File: src/rtl/sram_responder.sv
// sram_responder: dual-bank synchronous memory responder for the calculator
// datapath. Bank A holds word bits 63:32, bank B holds bits 31:0.
//
// Behaviour:
//   - one-cycle registered read latency with a single-cycle r_valid pulse
//   - write-first forwarding when a read and a write hit the same address
//   - sticky addr_err for any strobe whose address is >= DEPTH
//   - optional post-reset clear sequencer, compiled only when MEM_CLEAR_EN
//     is defined; without it memory contents survive reset untouched
//
// Handshake: read/write are active-low strobes, sampled on every rising
// edge while ready=1. There is no backpressure; ready=0 means strobes are
// dropped silently (no storage change, no r_valid, no addr_err). An accepted
// read returns its data and r_valid=1 in the cycle after the sampling edge.
//
// dbg_state exposes the FSM state for checkers and bring-up.

package calculator_pkg;
  localparam int ADDR_W = 4;
endpackage

module sram_responder #(
  parameter int ADDR_W = calculator_pkg::ADDR_W,
  parameter int DEPTH  = 2**ADDR_W
) (
  input  logic              clk_i,
  input  logic              rst_ni,
  input  logic              read,
  input  logic [ADDR_W-1:0] r_addr,
  input  logic              write,
  input  logic [ADDR_W-1:0] w_addr,
  input  logic [31:0]       w_data_a,
  input  logic [31:0]       w_data_b,
  output logic [31:0]       r_data_a,
  output logic [31:0]       r_data_b,
  output logic              r_valid,
  output logic              ready,
  output logic              addr_err,
  output logic [1:0]        dbg_state
);

  // Narrowest index that covers DEPTH entries; range checks use the full
  // address, so dropping upper bits here is safe.
  localparam int IDX_W = (DEPTH > 1) ? $clog2(DEPTH) : 1;
  localparam logic [ADDR_W:0] DEPTH_W = (ADDR_W+1)'(DEPTH);

  localparam logic [1:0] S_RST   = 2'd0;
`ifdef MEM_CLEAR_EN
  localparam logic [1:0] S_CLEAR = 2'd1;
`endif
  localparam logic [1:0] S_READY = 2'd2;

  logic [1:0]  state;
  logic [31:0] bank_a [DEPTH];
  logic [31:0] bank_b [DEPTH];

  logic             rd_req, wr_req;
  logic             rd_in_range, wr_in_range;
  logic             rd_ok, wr_ok, fwd;
  logic [IDX_W-1:0] rd_idx, wr_idx;

  assign ready     = (state == S_READY);
  assign dbg_state = state;

  assign rd_req      = ready & ~read;
  assign wr_req      = ready & ~write;
  assign rd_in_range = ({1'b0, r_addr} < DEPTH_W);
  assign wr_in_range = ({1'b0, w_addr} < DEPTH_W);
  assign rd_ok       = rd_req & rd_in_range;
  assign wr_ok       = wr_req & wr_in_range;
  assign fwd         = wr_ok & (w_addr == r_addr);
  assign rd_idx      = r_addr[IDX_W-1:0];
  assign wr_idx      = w_addr[IDX_W-1:0];

`ifdef MEM_CLEAR_EN
  // One extra bit so the counter reaches DEPTH-1 without wrapping even when
  // DEPTH fills the whole address space.
  localparam logic [ADDR_W:0] CLR_LAST = DEPTH_W - 1'b1;

  logic [ADDR_W:0]  clr_cnt;
  logic             clr_we;
  logic [IDX_W-1:0] clr_idx;

  assign clr_we  = (state == S_CLEAR);
  assign clr_idx = clr_cnt[IDX_W-1:0];

  // Clear counter: walks 0..DEPTH-1 while clearing, restarts from 0 on reset.
  always_ff @(posedge clk_i or negedge rst_ni) begin
    if (!rst_ni)     clr_cnt <= '0;
    else if (clr_we) clr_cnt <= clr_cnt + 1'b1;
    else             clr_cnt <= '0;
  end

  // Storage write port: zero-fill during clear, otherwise accepted writes.
  always_ff @(posedge clk_i) begin
    if (clr_we) begin
      bank_a[clr_idx] <= '0;
      bank_b[clr_idx] <= '0;
    end else if (wr_ok) begin
      bank_a[wr_idx] <= w_data_a;
      bank_b[wr_idx] <= w_data_b;
    end
  end
`else
  // Storage write port: accepted writes only; contents are not reset.
  always_ff @(posedge clk_i) begin
    if (wr_ok) begin
      bank_a[wr_idx] <= w_data_a;
      bank_b[wr_idx] <= w_data_b;
    end
  end
`endif

  // Control FSM: leave reset on the first edge, optionally via the clear pass.
  always_ff @(posedge clk_i or negedge rst_ni) begin
    if (!rst_ni) begin
      state <= S_RST;
    end else begin
      case (state)
`ifdef MEM_CLEAR_EN
        S_RST:   state <= S_CLEAR;
        S_CLEAR: if (clr_cnt == CLR_LAST) state <= S_READY;
`else
        S_RST:   state <= S_READY;
`endif
        S_READY: state <= S_READY;
        default: state <= S_RST;
      endcase
    end
  end

  // Read port: registered data with write-first forwarding; data holds when
  // no read is accepted.
  always_ff @(posedge clk_i or negedge rst_ni) begin
    if (!rst_ni) begin
      r_valid  <= 1'b0;
      r_data_a <= '0;
      r_data_b <= '0;
    end else begin
      r_valid <= rd_ok;
      if (rd_ok) begin
        r_data_a <= fwd ? w_data_a : bank_a[rd_idx];
        r_data_b <= fwd ? w_data_b : bank_b[rd_idx];
      end
    end
  end

  // Sticky address error: any out-of-range strobe while ready.
  always_ff @(posedge clk_i or negedge rst_ni) begin
    if (!rst_ni) begin
      addr_err <= 1'b0;
    end else if ((rd_req && !rd_in_range) || (wr_req && !wr_in_range)) begin
      addr_err <= 1'b1;
    end
  end

endmodule

File: config.mk
export PLATFORM = asap7
export DESIGN_NAME = sram_responder
export DESIGN_NICKNAME = d
export VERILOG_FILES = /design/src/rtl/sram_responder.sv
export SDC_FILE = /design/constraint.sdc
export NUM_CORES = 1
export LEC_CHECK = 0
export BUFFER_PORTS_ARGS = -buffer_cell BUFx2_ASAP7_75t_R
export CORE_MARGIN = 1
export CORE_UTILIZATION = 45
export CORNER = TC
export CTS_CLUSTER_DIAMETER = 25
export CTS_CLUSTER_SIZE = 20
export DETAILED_ROUTE_END_ITERATION = 6
export PLACE_DENSITY = 0.74
export RECOVER_POWER = 25
export SKIP_LAST_GASP = 1
export SLEW_MARGIN = 25
export SYNTH_ARGS = -nofsm -noshare
export SYNTH_HDL_FRONTEND = slang
export SYNTH_SLANG_ARGS = --single-unit
File: constraint.sdc
# times in ps, capacitances in fF
create_clock -name clk_i -period 870 [get_ports clk_i]
set_clock_uncertainty 20 [all_clocks]
set_input_delay 87 -clock clk_i [delete_from_list [all_inputs] [get_ports clk_i]]
set_output_delay 87 -clock clk_i [all_outputs]
set_load 3 [all_outputs]
Word-level counts from Yosys, hierarchy flattened
Memories as Yosys holds them, arrays and structs flattened. A register that Yosys moved wholly into a read port is not among the register bits.
Index checks and enable logic that the tools add are counted.
{"block": "totals", "reg_bits": 3, "ramBits": 1024, "inputBits": 76, "output_inout_bits": 69, "word_cells": 16, "mem_count": 2}
{"block": "op_classes", "eq_ne": 1, "n_mux": 3, "bitwise": 4, "reduce_logical": 4}
{"memory": "bank_a", "depth": 16, "width": 32, "rd": 1, "rd_clocked_by_memory_dff": 1, "wr": 1, "line_no": "54", "source": "logic [31:0] bank_a [DEPTH];"}
{"memory": "bank_b", "depth": 16, "width": 32, "rd": 1, "rd_clocked_by_memory_dff": 1, "wr": 1, "line_no": "55", "source": "logic [31:0] bank_b [DEPTH];"}
{"cell": "$and A1 B1 Y1", "n": 2}
{"cell": "$eq A2 B2 Y1 const B", "n": 1}
{"cell": "$logic_not A1 Y1", "n": 2}
{"cell": "$logic_not A2 Y1", "n": 1}
{"cell": "$mux W1", "n": 2}
{"cell": "$mux W2", "n": 1}
{"cell": "$not A1 Y1", "n": 2}
{"cell": "$reduce_or A2 Y1", "n": 1}

Depth between registers and ports, before layout
Gate-level depths: netlist of run 1.
{"block": "logic_depth", "depth_word": 4, "depth_mapped": 9, "depth_no_buf": 5}

Worst setup path before layout of run 1
No wires, ideal clock.
{"block": "synth_path", "path_type": "in2reg", "start": "in r_addr[1]", "end": "reg r_data_a[10], read port of bank_a", "setup_ps": 8.5, "arrival_time_ps": 312.4, "required_ps": 841.5, "path_slack_ps": 529.1, "cell_stages": 7, "n_path_buf": 3, "cell_sequence": "BUFx3 XOR2x2 OR5x1 BUFx6f BUFx2 OR3x1 OA211x2"}
{"item": "start, declared", "line_no": "29", "source": "input logic [ADDR_W-1:0] r_addr,"}
{"item": "end, declared", "line_no": "34", "source": "output logic [31:0] r_data_a,"}

Worst setup path in the final report of run 1
{"block": "layout_path", "start": "reg state[1] (netlist: dbg_state[1])", "end": "mem bank_b[10][11]"}
{"block": "layout_between", "elab_chain_len": 4}
{"item": "start, declared", "line_no": "53", "source": "logic [1:0] state;"}
{"item": "start signal, assigned", "line_no": "117", "source": "state <= S_RST;"}
{"item": "start signal, assigned", "line_no": "124", "source": "S_RST: state <= S_READY;"}
{"item": "start signal, assigned", "line_no": "126", "source": "S_READY: state <= S_READY;"}
{"item": "$eq A2 B2 Y1", "line_no": "62", "source": "assign ready = (state == S_READY);"}
{"item": "$and A1 B1 Y1", "line_no": "66", "source": "assign wr_req = ready & ~write;"}
{"item": "$mux W1", "line_no": "107", "source": "if (wr_ok) begin"}
{"item": "$mux W1 (implied by the code)", "line_no": "109", "source": "bank_b[wr_idx] <= w_data_b;"}
{"item": "end, declared", "line_no": "55"}
No other way between the ends.

==> results.md, run 1 <==
* # port buffers at 142
* Nets@finish at 5,601
* Post-Syn Area at 718 µm²
* FF/Latch Area at 324 µm²
* Dpl cell area at 706 µm²
* VDD IR-drop max at 2420 µV
* Largest net degree at the start of global routing at 166
* Setup CP Type: register to register
* Multi-input logic area at 325 µm²
* Max Cap Viol at 2
* Worst R2R Start: dbg_state[1]
* Worst EP arrival at 705 ps
* Non-filler instance count after layout at 5,930
* Drt pass-1 iters at 4
* Slew Viols, Final at 295
* Setup-failing EPs final at 0
* Avg Cell Area, Syn at 0.128 µm²
* Maximum fanout along the worst path at 102
* Root Buffer: BUFx8
* # DRC at 0
* Clock edge transition at the registers on the reported setup and hold paths at 20 ps
* CTS tree: done
* Placed insts at 5,743
* Static Leak at 573 nW
* Rel. slew slack at -88.3%
* Die X-Extent at 42.0 µm
* Via count at 48.0k
* Final Wtd Congestion at 0.536
* P per Cell Area at 5840 nW/µm²
* Number of H-tree levels at 2
* Final Cycle Share at 71.6%
* Layout cell share with drive strength beyond 1 at 19.9%
* Fmax achieved at 1.60 GHz
* Clock Latency Late Sink at 117 ps
* Primary FF master, synth: DFFHQNx1
* WL final at 15,300 µm
* Clk buf depth at 3
* Worst stage delay on the critical path at 206 ps
* Post-route minimum period at 623 ps
* Violated checks: max-capacitance violations, max-slew violations
* Final antenna-violating net count at 0
* Terminus of the critical flop-to-flop path: bank_b[10][11]
* Hold WS at 11.4 ps
* Fillers at 7,463
* Yosys reg bits at 1,090
* Startpoint Class: register
* Post-DP HPWL at 8120 µm
* Critical Path Start: dbg_state[1]
* Area growth syn-to-layout at 3.01%
* FF-to-FF setup slack at 247 ps
* Tot GR Track Use at 10.1%
* Design Area, Final at 740 µm²
* Hold Path Class: primary input to register
* CTS sink count at 1,090
* Die Height at 42.0 µm
* Sequential area share after synthesis at 45.1%
* Asr flop ratio synth at 6.06%
* Slew @ Worst Pin at 602 ps
* IO Count at 145
* Routed vias/inst at 8.09
* GR Overflow Total at 0
* Die area at 1760 µm²
* Unrepaired setup endpoints after global routing: no
* Critical Path RT at 952 ps
* CP Cell Sequence: NOR2x1, AND3x1, AND3x1, BUFx2, BUFx3, NOR2x1, AO21x1
* Worst setup EP type: register
* Post-CTS Setup Inserts at 0
* Critical Path End: bank_b[10][11]
* Status: finished, violations left
* Total power at 0.00432 W
* CTS Buf Count at 60
* Reg2Reg Depth at 7
* Wire per inst at 2.57 µm
* Setup_tns at 0 ps
* Warnings, synthesis at 1
* DR iter-0 viols at 1,458
* Initial core utilization at 45.4%
* N_diodes at 0
* Vias in the first global route at 41.9k
* Post-Syn Instances at 5,633
* Slowest cell on crit path: BUFx2
* Hold Vio Cnt, Final at 0
* Core area at 1580 µm²
* Global-route wire length before repair at 23,000 µm
* Rows at 147
* Netlist cell types at 25
-- how the worst min path moves through the flow --
| stage | depth (start not counted) | from | to | slack, ps |
|---|---|---|---|---|
| final | 3 | w_data_a[25] | bank_a[15][25] | 11 |
| after global routing | 3 | w_data_b[5] | bank_b[11][5] | 5 |
| after CTS | 3 | w_data_a[12] | bank_a[3][12] | 1 |
| after detailed placement | 2 | bank_a[0][24] | bank_a[0][24] | 45 |
| after global placement | 2 | bank_b[0][26] | bank_b[0][26] | 45 |
| after floorplan | 2 | bank_a[0][0] | bank_a[0][0] | 44 |
-- flip-flops by register name (all words and copies together) (netlist names) --
| name | flops |
|---|---|
| r_data_a | 32 |
| r_valid | 1 |
| bank_a | 512 |
| bank_b | 512 |
| dbg_state | 1 |
| r_data_b | 32 |
-- Yosys cell counts (5+ instances only) --
| cell | number | area (µm²) |
|---|---|---|
| DFFASRHQNx1 | 66 | 25.0 |
| BUFx3 | 13 | 1.14 |
| INVx1 | 586 | 25.6 |
| OR3x1 | 65 | 5.69 |
| OA33x2 | 126 | 18.4 |
| AO21x1 | 1086 | 95.0 |
| BUFx4f | 21 | 2.45 |
| OA211x2 | 575 | 67.1 |
| NOR2x1 | 963 | 84.2 |
| OA21x2 | 5 | 0.510 |
| AND3x1 | 76 | 6.65 |
| BUFx2 | 463 | 33.8 |
| NAND2x1 | 516 | 45.1 |
| OR4x1 | 5 | 0.510 |
| BUFx12f | 25 | 6.56 |
| DFFHQNx1 | 1024 | 299 |
-- report_power, final --
| part | internal [W] | total [W] | leakage [nW] | switching [W] |
|---|---|---|---|---|
| registers | 0.00205 | 0.00231 | 247 | 0.000258 |
| logic | 0.000586 | 0.000997 | 293 | 0.000410 |
| clock network | 0.000507 | 0.00102 | 33.2 | 0.000509 |
| total | 0.00314 | 0.00432 | 573 | 0.00118 |
-- logic make-up (layout without fill, tap and decap cells) --
group	after synthesis	in the layout	share of synthesized area (%)
xor gates and xnor gates	4	4	0.0893
and+or+nand+nor	1635	1635	19.9
DFF	1090	1090	45.1
buffers and inverters	1110	972	9.72
other	2	69	0.0122
AOI/OAI and AO/OA	1792	1792	25.2
-- placed cells by master, fill, tap and decap left out, types with 2 or more instances in the layout --
cell and count:
BUFx8 6, BUFx2 261, BUFx16f 64, TIELOx1 2, AND3x1 76, DFFASRHQNx1 66
OR3x1 65, OR2x2 4, TIEHIx1 67, OA211x2 575, BUFx24 12, DFFHQNx1 1024
AO21x1 1086, BUFx10 8, OA21x2 5, AND2x2 3, NOR2x1 963, OA33x2 126
XOR2x2 4, INVx1 584, NAND2x1 516, BUFx3 19, OR4x1 5, BUFx6f 12
-- worst max-delay path: cells and delay by family, from the launching register on --
kind	cells	cell delay, ps
buffers and inverters	2	306
AO/OA/AOI/OAI	1	26
flip-flops	1	76
AND/OR/NAND/NOR	4	108
-- layer usage --
metal  global-route usage [%]  routed length (µm)
M7                          0                   0
M6                          0                   3
M5                       1.14                 223
M4                       2.23                1730
M3                       20.3                7200
M2                       25.5                6090
-- metrics by stage --
step / utilization (%) / setup slack [ps]
floorplan: - / 529
global placement: 44.5 / 301
detailed placement: 44.6 / 298
CTS: 46.3 / 363
global route: 46.7 / 234
finish: 46.7 / 247
-- area by class of cell --
cell class | instances | area share (%)
Timing Repair Buffer | 287 | 4.00
Multi-Input combinational cell | 3431 | 43.9
Clock buffer | 96 | 2.89
Tap cell | 368 | 1.45
Clock inverter | 3 | 0.146
Inverter | 586 | 3.47
Sequential cell | 1090 | 43.7
Tie cell | 69 | 0.408
-- repair_timing --
action	in CTS	in global routing
endpoints found under the hold margin	983	0
hold buffers	66	0
resized for setup	0	0
setup endpoints to repair	0	0
(Power assumes the default switching activity.)
==> inputs of run 2 (changes only) <==
--- a/config.mk
+++ b/config.mk
@@ -5,6 +5,7 @@
 export SDC_FILE = /design/constraint.sdc
 export NUM_CORES = 1
 export LEC_CHECK = 0
+export ABC_AREA = 1
 export BUFFER_PORTS_ARGS = -buffer_cell BUFx2_ASAP7_75t_R
 export CORE_MARGIN = 1
 export CORE_UTILIZATION = 45
==> constraint.sdc (replaced) <==
# times in ps, capacitances in fF
create_clock -name clk_i -period 590 [get_ports clk_i]
set_clock_uncertainty 20 [all_clocks]
set_input_delay 59 -clock clk_i [delete_from_list [all_inputs] [get_ports clk_i]]
set_output_delay 59 -clock clk_i [all_outputs]
set_load 3 [all_outputs]
==> run 2 against run 1 <==
Effect of this change:
- the flow finishes with violations (max-slew violations)
- die area up 8.8%
- combinational power up 68%
- utilization rose by 0.48 points
- first-iteration DRC count fell by 19%
- non-clock buffer count rose by 228
- worst setup slack got worse by 160 ps
==> results.md, run 2 <==
* Worst EP arrival at 588 ps
* Die X-Extent at 43.8 µm
* Violated checks: max-slew violations
* Area growth syn-to-layout at 4.22%
* Initial core utilization at 45.3%
* # DRC at 0
* Hold path cells at 4
* Sequential area share after synthesis at 41.2%
* CTS tree: done
* Layout cell share with drive strength beyond 1 at 16.6%
* Yosys reg bits at 1,090
* Final Wtd Congestion at 0.558
* WL final at 17,000 µm
* Worst setup EP type: register
* CTS Buf Count at 60
* WL M3 at 8390 µm
* Hold WS at 8.34 ps
* Synth area leaders: DFFHQNx1 38%, NOR2x1 14%, AO21x1 14%, OAI21x1 9.8%, AND2x2 3.8%
* N_diodes at 0
* Hold Path Class: primary input to register
* Global-route wire length before repair at 26,100 µm
* Routed vias/inst at 7.79
* Rows at 154
* Nets@finish at 6,281
* Sequential power share at 51.9%
* Switch Pwr at 0.00190 W
* Post-Syn Area at 785 µm²
* Setup-failing EPs final at 0
* CTS sink count at 1,090
* Status: finished, violations left
* Core area at 1730 µm²
* Tot GR Track Use at 10.5%
* Largest area contributor in the netlist: DFFHQNx1
* Most frequent cells in the layout: 1,233 x NOR2x1, 1,216 x AO21x1, 1,024 x DFFHQNx1
* P per Cell Area at 8010 nW/µm²
* Final Cycle Share at 85.3%
* Worst Hold End: bank_a[9][11]
* Clock edge transition at the registers on the reported setup and hold paths at 21 ps
* Warnings, synthesis at 1
* Via count at 51.6k
* Avg Cell Area, Syn at 0.129 µm²
* DR iter-0 viols at 1,188
* Maximum fanout along the worst path at 60
* Largest net degree at the start of global routing at 129
* Post-Syn Instances at 6,097
* Die Height at 43.8 µm
* M4 wire len at 1530 µm
* Post-route minimum period at 503 ps
* Rel. slew slack at -18.5%
* Fmax achieved at 1.99 GHz
* Drt pass-1 iters at 4
* Die area at 1920 µm²
* Final antenna-violating net count at 0
* Setup CP Type: register to register
* Commonest non-fill, non-tap cell in the layout: NOR2x1
* Post-synth top cells: 1,233 x NOR2x1, 1,216 x AO21x1, 1,024 x DFFHQNx1
* Slew @ Worst Pin at 379 ps
* Clk pwr share at 22.7%
* Max Cap Viol at 0
* Count leader, synth: NOR2x1
* Reg2Reg Depth at 8
* Worst R2R Start: dbg_state[1]
* Comb pwr share at 25.4%
* Hold_sp: w_data_a[11]
* Sw Share at 29.1%
* Clock Latency Late Sink at 116 ps
* Root Buffer: BUFx8
* Wire per inst at 2.57 µm
* Non-filler instance count after layout at 6,623
* Number of H-tree levels at 2
* Slew Viols, Final at 250
* Terminus of the critical flop-to-flop path: bank_b[4][15]
* Netlist cell types at 28
* Primary FF master, synth: DFFHQNx1
* Placed insts at 6,265
* Clk buf depth at 3
* Setup_tns at 0 ps
* M2 WL at 6830 µm
* Asr flop ratio synth at 6.06%
* Startpoint Class: register
* IO Count at 145
* Synth top area share at 38.0%
* Hold Vio Cnt, Final at 0
* CTS-repair resized insts at 0
* # port buffers at 142
* Unrepaired setup endpoints after global routing: no
* VDD IR-drop max at 3450 µV
* Vias in the first global route at 46.6k
* Static Leak at 606 nW
* Critical Path RT at 675 ps
* FF-to-FF setup slack at 87 ps
* Post-DP HPWL at 9840 µm
* Largest regs: bank_a (512), bank_b (512)
* Int Power at 0.00465 W
* Hold buffers post-CTS at 258
* GR Overflow Total at 0
* Post-CTS Setup Inserts at 0
run 2: worst max-delay path by stage:
stage / start / end / slack, ps / depth (start not counted)
finish: dbg_state[1] / bank_b[4][15] / 87 / 8
detailed placement: r_addr[0] / r_data_a[6] / 135 / 9
global placement: r_addr[1] / r_data_b[8] / 143 / 9
floorplan: w_addr[2] / r_data_b[16] / 280 / 8
global route: dbg_state[1] / bank_b[4][16] / 69 / 8
CTS: dbg_state[1] / bank_a[14][19] / 159 / 8
run 2: worst max-delay path, stage by stage, from the launching register on:
cell and delay (ps):
DFFASRHQNx1 71, NOR2x1 44, INVx1 27, OR3x1 47, NOR2x1 22, BUFx2 138
NOR2x1 37, AO21x1 30, BUFx2 21
run 2: stage by stage:
step / area [µm²] / setup WS (ps) / power, W / utilization [%]
global placement: 775 / 143 / 0.00505 / 44.7
CTS: 816 / 159 / 0.00656 / 47.1
detailed placement: 776 / 135 / 0.00507 / 44.7
floorplan: 788 / 280 / 0.00489 / -
global route: 818 / 68.7 / 0.00673 / 47.2
finish: 818 / 87.0 / 0.00655 / 47.2
run 2: cell type report:
type / instances / area (µm²)
fill: 8317 / 915
multi-input combinational: 4072 / 395
sequential: 1090 / 324
timing repair buffer: 515 / 45.8
clock buffer: 90 / 20.7
inverter: 397 / 17.6
tap: 386 / 11.3
tie: 69 / 3.02
clock inverter: 4 / 1.11
run 2: cell families after synthesis:
kind of cell              share of synthesized area (%)
DFF                                                41.2
buffers and inverters                              8.45
AOI/OAI and AO/OA                                  29.7
other                                            0.0111
and+or+nand+nor                                    20.5
xor gates and xnor gates                          0.123
run 2: power groups by stage:
stage          registers, W  logic, W  clock network (W)
3_3_place_gp        0.00346   0.00159                  0
5_1_grt             0.00343   0.00175            0.00156
2_1_floorplan       0.00342   0.00147                  0
3_5_place_dp        0.00346   0.00160                  0
4_1_cts             0.00340   0.00166            0.00149
6_report            0.00340   0.00167            0.00149
run 2: metal layers:
layer / global-route usage [%] / up-vias / share of wire [%]
M2: 26.4 / 28800 / 40
M6: 0 / 0 / 0.018
M4: 1.51 / 221 / 9.0
M5: 1.32 / 2 / 1.6
M1: - / 19900 / -
M3: 21.9 / 2602 / 49
M7: 0 / - / 0
